File: config.mk
export PLATFORM = ihp-sg13g2
export DESIGN_NAME = fifo_wr_arbiter_flat
export DESIGN_NICKNAME = d
export VERILOG_FILES = /design/src/rtl/fifo_arb_pkg.sv /design/src/rtl/fifo_wr_arbiter_if.sv /design/src/rtl/fifo_wr_arbiter_rr_picker.sv /design/src/rtl/fifo_wr_arbiter.sv /design/src/flat_wrapper.sv
export SDC_FILE = /design/constraint.sdc
export NUM_CORES = 1
export LEC_CHECK = 0
export ABC_AREA = 0
export BUFFER_PORTS_ARGS = -buffer_cell sg13g2_buf_2
export CORE_MARGIN = 35
export CORE_UTILIZATION = 37
export DETAILED_ROUTE_END_ITERATION = 10
export GPL_TIMING_DRIVEN = 0
export PLACE_DENSITY = 0.87
export SYNTH_ARGS = -nofsm -noshare
export SYNTH_HDL_FRONTEND = slang
export SYNTH_SLANG_ARGS = --single-unit
File: constraint.sdc
create_clock -name clk -period 1.16 [get_ports clk]
set_input_delay 0.116 -clock clk [delete_from_list [all_inputs] [get_ports clk]]
set_output_delay 0.116 -clock clk [all_outputs]
set_load 0.01 [all_outputs]
File: src/rtl/fifo_arb_pkg.sv
// fifo_arb_pkg: shared state encoding, stat width and round-robin index wrap for fifo_wr_arbiter
package fifo_arb_pkg;
  typedef enum logic {IDLE, BURST} state_t;
  localparam int STAT_W = 16;
  function automatic int rr_wrap(input int idx, input int n);
    return idx >= n ? idx - n : idx;
  endfunction
endpackage

File: src/rtl/fifo_wr_arbiter_if.sv
// fifo_wr_arbiter_if: producer valid/ready/data/last bundle plus the FIFO write-side signals
interface fifo_wr_arbiter_if #(
  parameter int NUM_REQ    = 4,
  parameter int DATA_WIDTH = 8
);
  logic [NUM_REQ-1:0]            req_valid;
  logic [NUM_REQ*DATA_WIDTH-1:0] req_data;
  logic [NUM_REQ-1:0]            req_last;
  logic [NUM_REQ-1:0]            req_ready;
  logic                          fifo_we;
  logic [DATA_WIDTH-1:0]         fifo_wdata;
  logic                          fifo_full;
  logic                          fifo_pop;
  modport master (
    output req_valid, req_data, req_last, fifo_full, fifo_pop,
    input  req_ready, fifo_we, fifo_wdata
  );
  modport slave (
    input  req_valid, req_data, req_last, fifo_full, fifo_pop,
    output req_ready, fifo_we, fifo_wdata
  );
endinterface

File: src/rtl/fifo_wr_arbiter_rr_picker.sv
// rr_picker: combinational round-robin search for the first valid requester starting at rr_ptr
module rr_picker
  import fifo_arb_pkg::*;
#(
  parameter int NUM_REQ = 4,
  localparam int IW = $clog2(NUM_REQ)
) (
  input  logic [NUM_REQ-1:0] req_i,
  input  logic [IW-1:0]      rr_ptr_i,
  output logic               any_valid_o,
  output logic [IW-1:0]      winner_o
);
  // scan farthest-first so the candidate closest to rr_ptr is the one left standing
  always_comb begin
    any_valid_o = |req_i;
    winner_o    = '0;
    for (int k = NUM_REQ - 1; k >= 0; k--)
      if (req_i[rr_wrap(int'(rr_ptr_i) + k, NUM_REQ)]) winner_o = IW'(rr_wrap(int'(rr_ptr_i) + k, NUM_REQ));
  end
endmodule

File: src/rtl/fifo_wr_arbiter.sv
// fifo_wr_arbiter: round-robin, burst-locking arbiter sharing one FIFO write port, credit based; ARB_STATS_EN adds beat counters
module fifo_wr_arbiter
  import fifo_arb_pkg::*;
#(
  parameter int NUM_REQ    = 4,
  parameter int DATA_WIDTH = 8,
  parameter int FIFO_DEPTH = 8,
  parameter int MAX_BURST  = 4,
  localparam int IW = $clog2(NUM_REQ),
  localparam int CW = $clog2(FIFO_DEPTH + 1),
  localparam int BW = $clog2(MAX_BURST + 1)
) (
  input  logic                      clk,
  input  logic                      rst,
  fifo_wr_arbiter_if.slave          bus,
  output logic [IW-1:0]             owner,
  output logic                      busy,
  output logic [CW-1:0]             credits,
  output logic                      credit_err,
  output logic [NUM_REQ*STAT_W-1:0] stat_beats
);
  state_t        state_q, state_d;
  logic [IW-1:0] rr_ptr_q, rr_ptr_d, owner_q, owner_d, winner;
  logic [BW-1:0] beat_cnt_q, beat_cnt_d;
  logic [CW-1:0] credits_q, credits_d;
  logic          credit_err_q, credit_err_d, any_valid, can_wr, transfer;
  rr_picker #(.NUM_REQ(NUM_REQ)) u_pick (
    .req_i      (bus.req_valid),
    .rr_ptr_i   (rr_ptr_q),
    .any_valid_o(any_valid),
    .winner_o   (winner)
  );
  assign can_wr         = state_q == BURST && credits_q != '0 && !bus.fifo_full && !rst;
  assign transfer       = can_wr && bus.req_valid[owner_q];
  assign bus.req_ready  = can_wr ? NUM_REQ'(1) << owner_q : '0;
  assign bus.fifo_we    = transfer;
  assign bus.fifo_wdata = transfer ? bus.req_data[int'(owner_q)*DATA_WIDTH +: DATA_WIDTH] : '0;
  assign owner          = owner_q;
  assign busy           = state_q == BURST;
  assign credits        = credits_q;
  assign credit_err     = credit_err_q;
  // grant on a free slot, then hold the owner until its last beat or the burst cap
  always_comb begin
    state_d    = state_q;
    rr_ptr_d   = rr_ptr_q;
    owner_d    = owner_q;
    beat_cnt_d = beat_cnt_q;
    if (state_q == IDLE && any_valid && credits_q != '0) begin
      state_d    = BURST;
      owner_d    = winner;
      beat_cnt_d = '0;
    end
    if (transfer) begin
      beat_cnt_d = beat_cnt_q + 1'b1;
      if (bus.req_last[owner_q] || beat_cnt_q == BW'(MAX_BURST - 1)) begin
        state_d  = IDLE;
        rr_ptr_d = IW'(rr_wrap(int'(owner_q) + 1, NUM_REQ));
      end
    end
  end
  // free-slot tracking; a pop with nothing outstanding is flagged instead of overflowing
  always_comb begin
    credits_d    = credits_q;
    credit_err_d = credit_err_q;
    if (transfer && !bus.fifo_pop) credits_d = credits_q - 1'b1;
    else if (bus.fifo_pop && !transfer && credits_q == CW'(FIFO_DEPTH)) credit_err_d = 1'b1;
    else if (bus.fifo_pop && !transfer) credits_d = credits_q + 1'b1;
  end
  // state registers
  always_ff @(posedge clk) begin
    if (rst) begin
      state_q      <= IDLE;
      rr_ptr_q     <= '0;
      owner_q      <= '0;
      beat_cnt_q   <= '0;
      credits_q    <= CW'(FIFO_DEPTH);
      credit_err_q <= 1'b0;
    end else begin
      state_q      <= state_d;
      rr_ptr_q     <= rr_ptr_d;
      owner_q      <= owner_d;
      beat_cnt_q   <= beat_cnt_d;
      credits_q    <= credits_d;
      credit_err_q <= credit_err_d;
    end
  end
`ifdef ARB_STATS_EN
  logic [NUM_REQ-1:0][STAT_W-1:0] stat_q;
  // saturating per-requester count of accepted beats
  always_ff @(posedge clk) begin
    for (int i = 0; i < NUM_REQ; i++)
      if (rst) stat_q[i] <= '0;
      else if (transfer && owner_q == IW'(i) && stat_q[i] != '1) stat_q[i] <= stat_q[i] + 1'b1;
  end
  assign stat_beats = stat_q;
`else
  assign stat_beats = '0;
`endif
endmodule

File: src/flat_wrapper.sv
// flat-port wrapper written by rule: the top's interface ports become plain ports
module fifo_wr_arbiter_flat import fifo_arb_pkg::*;
#(
  parameter int NUM_REQ    = 4,
  parameter int DATA_WIDTH = 8,
  parameter int FIFO_DEPTH = 8,
  parameter int MAX_BURST  = 4,
  localparam int IW = $clog2(NUM_REQ),
  localparam int CW = $clog2(FIFO_DEPTH + 1),
  localparam int BW = $clog2(MAX_BURST + 1)
)
  (clk, rst, owner, busy, credits, credit_err, stat_beats, bus_req_valid, bus_req_data, bus_req_last, bus_fifo_full, bus_fifo_pop, bus_req_ready, bus_fifo_we, bus_fifo_wdata);
  fifo_wr_arbiter_if #(.NUM_REQ(NUM_REQ), .DATA_WIDTH(DATA_WIDTH)) bus_i ();
  input  logic clk;
  input  logic rst;
  output logic [IW-1:0] owner;
  output logic busy;
  output logic [CW-1:0] credits;
  output logic credit_err;
  output logic [NUM_REQ*STAT_W-1:0] stat_beats;
  input wire logic [$bits(bus_i.req_valid)-1:0] bus_req_valid;
  input wire logic [$bits(bus_i.req_data)-1:0] bus_req_data;
  input wire logic [$bits(bus_i.req_last)-1:0] bus_req_last;
  input wire logic [$bits(bus_i.fifo_full)-1:0] bus_fifo_full;
  input wire logic [$bits(bus_i.fifo_pop)-1:0] bus_fifo_pop;
  output wire logic [$bits(bus_i.req_ready)-1:0] bus_req_ready;
  output wire logic [$bits(bus_i.fifo_we)-1:0] bus_fifo_we;
  output wire logic [$bits(bus_i.fifo_wdata)-1:0] bus_fifo_wdata;
  assign bus_i.req_valid = bus_req_valid;
  assign bus_i.req_data = bus_req_data;
  assign bus_i.req_last = bus_req_last;
  assign bus_i.fifo_full = bus_fifo_full;
  assign bus_i.fifo_pop = bus_fifo_pop;
  assign bus_req_ready = bus_i.req_ready;
  assign bus_fifo_we = bus_i.fifo_we;
  assign bus_fifo_wdata = bus_i.fifo_wdata;
  fifo_wr_arbiter #(.NUM_REQ(NUM_REQ), .DATA_WIDTH(DATA_WIDTH), .FIFO_DEPTH(FIFO_DEPTH), .MAX_BURST(MAX_BURST)) u_core (.clk(clk), .rst(rst), .bus(bus_i), .owner(owner), .busy(busy), .credits(credits), .credit_err(credit_err), .stat_beats(stat_beats));
endmodule
==> flow_summary.json, run 1 <==
{
  "post-route-util": 0.632,
  "timing.rr.end": "u_core.beat_cnt_q[0]",
  "fin_nets": 386,
  "ff_latch_area_um2": 646,
  "num_vias": 1495,
  "slew_viol_final": 0,
  "htree_levels": 1,
  "worstRegToRegCells": 9,
  "grtUsageTotal": 0.0535,
  "leakagePower_nw": 164,
  "fillerInstances": 331,
  "cts_sinks": 13,
  "vias_per_cell": 4.38,
  "area_delta_synth_final_pct": 59.9,
  "setup_tns_ps": -610,
  "ys_types": 29,
  "antenna_found_initial": 0,
  "setup_violations": 12,
  "r2r_setup_slack_ps": -40,
  "cts_buffers": 3,
  "r2r_start": "u_core.owner[0]",
  "synth-main-ff-cell": "dfrbpq_1",
  "die_y_um": 151,
  "wirelength_um": 9820,
  "clkTransAtPathRegs_ps": 50,
  "synth_area_leaders": "dfrbpq_1 (26%), buf_1 (20%), mux4_1 (16%)",
  "clkLatencyLatePin_ps": 170,
  "arrival_ps": 1120,
  "rsz0062_at_grt": "true",
  "crit_type": "reg2out",
  "layout_setup_ws_ps": -74.3,
  "p_per_area_nw_per_um2": 327,
  "dieArea_um2": 22700,
  "die_x_um": 151,
  "synthTopCellsByCount": "buf_1 (67), dfrbpq_1 (13), and2_1 (11), mux4_1 (10)",
  "yosysMostFrequentCell": "buf_1",
  "drive_gt1_frac": 0.261,
  "overflow": 0,
  "yosysWarnings": 1,
  "top_level_ports": 129,
  "grt_pass1_wl_um": 12500,
  "dp_hpwl_um": 8820,
  "startpoint_type": "flop",
  "drtPass1Iterations": 4,
  "drv_cap": 0,
  "whs_ps": 165,
  "irDropWorstVdd_v": 0.00504,
  "row_count": 20,
  "synthCells": 184,
  "end_kind": "output pin",
  "drv_fanout": 0,
  "n_tap_cell": 0,
  "hp-class": "in2reg",
  "clk_path_buf_depth": 2,
  "finClkSkew_ps": 1.69,
  "worst_slew_pin_slew_ps": 268,
  "max_clock_freq_mhz": 810,
  "syn_avg_cell_area_um2": 13.1,
  "netlist_area_um2": 2410,
  "crit_fanout": 8,
  "dr.first_iter.drc_count": 93,
  "hp-start": "bus_fifo_pop",
  "startpoint": "u_core.owner[0]",
  "multiInputGateArea_um2": 1190,
  "finalHoldViolations": 0,
  "clock-root-buffer": "buf_4",
  "slew_headroom": 0.893,
  "grt_max_degree": 9,
  "layout_min_cycle_time_ps": 1230,
  "coreArea_um2": 6100,
  "period_share": 1.06,
  "ant_nets": 0,
  "n_antenna_cell": 0,
  "portBuffers": 64,
  "start_util": 0.395,
  "post_drt_wl_per_cell_um": 28.8,
  "place.gp.congestion": 0.623,
  "drcViolationCount": 0,
  "yosysTopAreaCell": "dfrbpq_1",
  "endpoint": "bus_fifo_wdata[3]",
  "synth_top_area_frac": 0.264,
  "violations": "setup timing",
  "cts_tree": "done",
  "outcome": "finished, violations left",
  "grt_pass1_vias": 1454,
  "cp.required_ps": 1040,
  "synth-seq-cells": 13,
  "ys_seq_area_frac": 0.264
}
-- registers in the layout, indices dropped and copies added, names as in the netlist --
| signal | count |
|---|---|
| u_core.credit_err | 1 |
| u_core.beat_cnt_q | 3 |
| u_core.owner | 2 |
| u_core.credits | 4 |
| u_core.busy | 1 |
| u_core.rr_ptr_q | 2 |
-- critical path: stages (launching register included) --
cell,delay (ps)
dfrbpq_2,210
mux4_1,210
nand4_1,150
inv_2,70
buf_8,90
buf_16,70
and2_1,80
buf_2,80
-- where the power goes --
group	internal (mW)	switching [mW]
Combinational	0.206	0.207
Sequential	0.635	0.0180
Clock	0.0980	0.0948
Total	0.940	0.320
-- cells in the final DEF, fill, tap and decap left out, types with 2 or more instances in the layout --
master    netlist  final
nor2b_1         3      3
nor3_1          9      8
xnor2_1         2      2
dfrbpq_1       13      8
o21ai_1         6      6
buf_1          67     72
xor2_1          3      3
nand3_1         6      6
nor4_1          3      3
or3_1           2      2
nand3b_1        2      2
tiehi           1     13
nor2_1          7      7
buf_2           1     66
buf_4           0      5
a21oi_2         0      2
nand2b_1        3      3
inv_1           8      9
a21oi_1         9      7
nand4_1         3      3
dfrbpq_2        0      5
tielo           1     64
buf_8           2      7
a22oi_1         2      2
and2_1         11     11
mux4_1         10     10
nand2_1         5      4
-- area by class of cell --
cell class              instances  area share
tie cells                      77       0.145
repair buffers                 79       0.214
inverters                       9      0.0132
flip-flops and latches         13       0.168
clock inverters                 1     0.00141
clock buffers                   3      0.0113
multi-input cells              90       0.308
plain buffers                  69       0.139
-- per-stage QoR --
stage | std cells | power [mW] | cell area (µm²) | setup slack [ps]
finish | 341 | 1.26 | 3850 | -74.3
global route | 341 | 1.32 | 3850 | -176
CTS | 339 | 1.22 | 3760 | -151
detailed placement | 328 | 1.01 | 3580 | -365
global placement | 323 | 0.992 | 3540 | -174
floorplan | 259 | 0.891 | 2960 | -15.1
-- kinds of logic (layout without fill, tap and decap cells) --
kind of cell | Yosys count | after routing | synth area share
multiplexers | 11 | 11 | 0.166
flip-flops | 13 | 13 | 0.264
AO/OA/AOI/OAI | 19 | 19 | 0.0768
other | 2 | 77 | 0.00602
XOR/XNOR | 5 | 5 | 0.0301
buffers and inverters | 79 | 161 | 0.246
AND/OR/NAND/NOR | 55 | 55 | 0.211
-- timing repair --
item | 4_1_cts | 5_1_grt
pin swaps | 2 | 5
endpoints found under the setup margin | 21 | 24
setup buffers | 7 | 4
hold buffers | 0 | 0
gates resized for setup | 13 | 17
-- per-layer routing --
metal	routed length, µm	vias to the layer above	share of wire	global-route usage
Metal1	-	820	-	-
Metal2	5190	632	0.53	0.132
Metal3	4330	43	0.44	0.0852
Metal4	297	0	0.030	0.00160
Metal5	0	-	0	0
-- worst min path at each step --
stage                                      end  slack (ps)  cells past startpoint
after floorplan              u_core.credit_err         240                      2
after global routing         u_core.credit_err         190                      3
final                        u_core.credit_err         170                      3
after CTS                    u_core.credit_err         160                      3
after global placement       u_core.credit_err         280                      2
after detailed placement  u_core.beat_cnt_q[2]         290                      1
Note: power is estimated with default switching activity, not from simulation.
==> run 2, diff against run 1 <==
Settings changed: BUFFER_PORTS_ARGS -buffer_cell sg13g2_buf_2 to default, CORE_UTILIZATION 37 to 40, DONT_BUFFER_PORTS from default to 1, MAX_ROUTING_LAYER from default to Metal4, PLACE_DENSITY 0.87 to 0.67.
==> run 2 against run 1 <==
Cell count is 18% lower. Critical path depth is the same. Largest cell class is now multi-input combinational cells. The run still ends with setup timing unresolved. Highest routed layer unchanged. Wire length fell by 10%. Critical endpoint is now bus_fifo_wdata[2]. Total power down 6.0%. Combinational power decreased by 24%. Clock-buffer cell count unchanged. Die area shrank 4.1%. Utilization fell by 3.3 points. First-iteration DRC count shrank 6.5%. Maximum frequency down 7.7%. Largest power group unchanged. Via count is 15% lower.
==> flow_summary.json, run 2 (synthesized netlist as in run 1, its figures left out) <==
{
  "largest_reg_flops": 4,
  "n_tap_cell": 0,
  "multiInputGateArea_um2": 1250,
  "die_y_um": 148,
  "cts_buffers": 3,
  "clkTransAtPathRegs_ps": 50,
  "hold_buffers": 0,
  "grt_max_degree": 10,
  "hp-start": "bus_fifo_pop",
  "whs_ps": 59.2,
  "layout_setup_ws_ps": -177,
  "fillerInstances": 329,
  "clock-root-buffer": "buf_4",
  "slew_viol_final": 0,
  "fin_cells": 279,
  "period_share": 1.15,
  "setup_tns_ps": -2180,
  "metal2_length_um": 4540,
  "row_count": 19,
  "cts_sinks": 13,
  "slew_headroom": 0.906,
  "clk_path_buf_depth": 2,
  "power_mw": 1.18,
  "ff_latch_area_um2": 646,
  "crit_type": "reg2out",
  "leakagePower_nw": 152,
  "startpoint_type": "flop",
  "wl_metal3_um": 4210,
  "mostFrequentLayoutCells": "buf_1 (76), tielo (64), tiehi (13)",
  "wirelength_um": 8800,
  "dp_hpwl_um": 7870,
  "top_level_ports": 129,
  "drv_fanout": 0,
  "layout_min_cycle_time_ps": 1340,
  "start_util": 0.434,
  "finalHoldViolations": 0,
  "portBuffers": 0,
  "dieArea_um2": 21800,
  "startpoint": "u_core.owner[0]",
  "n_antenna_cell": 0,
  "dr.first_iter.drc_count": 87,
  "p_per_area_nw_per_um2": 356,
  "post_drt_wl_per_cell_um": 31.5,
  "grt_pass1_wl_um": 11200,
  "rsz0062_at_grt": "true",
  "irDropWorstVdd_v": 0.00468,
  "finClkSkew_ps": 2.93,
  "worst_slew_pin_slew_ps": 237,
  "drv_cap": 0,
  "violations": "setup timing",
  "cts_tree": "done",
  "vias_per_cell": 4.54,
  "fin_nets": 324,
  "coreArea_um2": 5550,
  "layout_commonest_cell": "buf_1",
  "r2r_start": "u_core.owner[0]",
  "antenna_found_initial": 0,
  "max_clock_freq_mhz": 748,
  "end_kind": "output pin",
  "cp.required_ps": 1040,
  "grt_pass1_vias": 1262,
  "crit_fanout": 8,
  "overflow": 0,
  "dp.cells": 263,
  "grtUsageTotal": 0.0714,
  "htree_levels": 1,
  "clkLatencyLatePin_ps": 180,
  "wl_metal4_um": 46,
  "outcome": "finished, violations left",
  "drtPass1Iterations": 4,
  "drcViolationCount": 0,
  "drive_gt1_frac": 0.136,
  "ant_nets": 0,
  "place.gp.congestion": 0.759,
  "setup_violations": 18,
  "die_x_um": 148,
  "arrival_ps": 1220,
  "area_delta_synth_final_pct": 38.0,
  "hp-class": "in2reg",
  "num_vias": 1266
}
run 2: cell types whose count changed in the layout (fill, tap and decap cells not counted), sizes merged:
cell | previous run | this run
buf | 151 | 89
run 2: layout make-up:
type                    count  share of cell area
multi-input cells          90               0.376
clock buffers               3              0.0131
flip-flops and latches     13               0.194
tie cells                  77               0.168
inverters                   9              0.0153
clock inverters             1             0.00164
repair buffers             16              0.0638
plain buffers              70               0.168
run 2: worst paths after layout:
path	slack, ps	end	cells past startpoint
worst max-delay path	-180	bus_fifo_wdata[2]	7
worst max register to register	-140	u_core.credits[1]	9
worst min register to register	300	u_core.beat_cnt_q[2]	1
worst min-delay path	60	u_core.credit_err	2
run 2: what timing repair did:
item                       in CTS  in global routing
pin swaps                       7                  5
setup buffers                  12                  4
setup endpoints to repair      23                 25
resized for setup              33                 10
run 2: layer usage:
metal   share of wire  up-vias  track usage
Metal5              0        -            -
Metal4         0.0052        0            0
Metal3           0.48       14       0.0900
Metal1              -      698            -
Metal2           0.52      554        0.119
run 2: worst max-delay path: stages (launching register included):
cell and delay [ps]:
dfrbpq_2 220, buf_8 90, mux4_1 210, nand4_1 170, inv_2 80, buf_8 90
buf_16 70, and2_2 110
run 2: power by group:
part	internal [mW]	switching, mW	total (mW)
combinational	0.151	0.165	0.315
sequential	0.635	0.0304	0.665
clock	0.0982	0.105	0.203
run 2: metrics by stage:
stage               utilization  setup WS, ps  area [µm²]
floorplan                     -         -15.1        2960
global placement          0.533          -248        2960
detailed placement        0.538          -376        2990
CTS                       0.590          -190        3280
global route              0.599          -242        3330
finish                    0.599          -177        3330
==> run 3, diff against run 2 <==
Settings changed: PLACE_DENSITY 0.67 to default.
==> run 3 against run 2 <==
The run still ends with setup timing unresolved. Via count down 2.8%. Largest cell class unchanged. Clock-buffer cell count unchanged. Maximum frequency increased by 0.75%. Clock skew hardly changed. Highest routed layer unchanged. Largest power group unchanged.
==> flow_summary.json, run 3 (synthesized netlist as in run 1, its figures left out) <==
{
  "period_share": 1.14,
  "violations": "setup timing",
  "row_count": 19,
  "setup_tns_ps": -2060,
  "place_ws_ps": -368,
  "dp.cells": 263,
  "slowest_stage": "dfrbpq_2",
  "end_kind": "output pin",
  "finClkSkew_ps": 3.36,
  "drtPass1Iterations": 4,
  "setup_violations": 19,
  "crit_buf_inv": 4,
  "antenna_found_initial": 0,
  "cp.required_ps": 1040,
  "drv_fanout": 0,
  "ant_nets": 0,
  "layout_min_cycle_time_ps": 1330,
  "hp-class": "in2reg",
  "rsz0062_at_grt": "true",
  "crit_family": "buffers and inverters",
  "final_area_um2": 3330,
  "dp_hpwl_um": 7920,
  "wirelength_um": 8970,
  "cts_sinks": 13,
  "num_vias": 1231,
  "fin_cells": 279,
  "crit_chain": "buf_8 -> mux4_1 -> nand4_1 -> inv_2 -> buf_8 -> buf_16 -> and2_2",
  "drive_gt1_frac": 0.129,
  "vias_per_cell": 4.41,
  "whs_ps": 60.3,
  "finalHoldViolations": 0,
  "clk_path_buf_depth": 2,
  "post-route-util": 0.601,
  "n_antenna_cell": 0,
  "irDropWorstVdd_v": 0.00651,
  "min_path_cells": 2,
  "arrival_ps": 1210,
  "clkLatencyLatePin_ps": 180,
  "layout_commonest_cell": "buf_1",
  "dieArea_um2": 21800,
  "leakagePower_nw": 149,
  "grtUsageTotal": 0.0728,
  "hold_buffers": 0,
  "place_area_um2": 2990,
  "layout_setup_ws_ps": -167,
  "cts_buffers": 3,
  "slew_headroom": 0.915,
  "grt_pass1_wl_um": 11700,
  "place.gp.congestion": 0.762,
  "max_clock_freq_mhz": 754,
  "mostFrequentLayoutCells": "buf_1 (75), tielo (64), tiehi (13)",
  "clock-root-buffer": "buf_4",
  "die_y_um": 148,
  "area_delta_synth_final_pct": 38.4,
  "max_stage_delay_ps": 220,
  "overflow": 0,
  "n_tap_cell": 0,
  "fin_nets": 324,
  "start_util": 0.434,
  "outcome": "finished, violations left",
  "grt_pass1_vias": 1269,
  "dr.first_iter.drc_count": 60,
  "drcViolationCount": 0,
  "crit_type": "reg2out",
  "p_per_area_nw_per_um2": 356,
  "htree_levels": 1,
  "cts_tree": "done",
  "crit_fanout": 8,
  "worstRegToRegCells": 9,
  "cpMostUsedCell": "buf_8",
  "grt_max_degree": 10,
  "drv_cap": 0,
  "slew_viol_final": 0,
  "power_mw": 1.19,
  "die_x_um": 148,
  "largest_reg_flops": 4,
  "coreArea_um2": 5550,
  "cp_num_cells": 7,
  "clkTransAtPathRegs_ps": 50,
  "worst_slew_pin_slew_ps": 212,
  "portBuffers": 0,
  "top_level_ports": 129,
  "post_drt_wl_per_cell_um": 32.2,
  "startpoint_type": "flop"
}
[run 3: final cells by class]
class | instances | area (µm²)
Sequential cell | 13 | 644
Timing Repair Buffer | 16 | 220
Clock inverter | 1 | 5.44
Tie cell | 77 | 559
Fill cell | 335 | 2220
Multi-Input combinational cell | 90 | 1240
Buffer | 70 | 573
Inverter | 9 | 50.8
Clock buffer | 3 | 43.5
[run 3: power breakdown]
part | switching, mW | total [mW] | internal, mW
logic | 0.163 | 0.317 | 0.155
registers | 0.0313 | 0.666 | 0.634
clock network | 0.107 | 0.205 | 0.0984
[run 3: path summary, 6_finish.rpt]
path | from | endpoint | slack [ps]
min reg2reg | u_core.beat_cnt_q[2] | u_core.beat_cnt_q[2] | 300
max | u_core.owner[0] | bus_fifo_wdata[6] | -170
max reg2reg | u_core.owner[0] | u_core.credits[1] | -140
min | bus_fifo_pop | u_core.credit_err | 60
[run 3: metal layers]
metal	routed length, µm	global-route usage	share of wire
Metal5	0	-	0
Metal3	4190	0.0895	0.47
Metal4	10	0	0.0011
Metal2	4760	0.124	0.53
[run 3: timing repair]
item	4_1_cts	5_1_grt
resized for setup	26	12
setup buffers	11	3
endpoints found under the setup margin	22	23
pin swaps	5	4
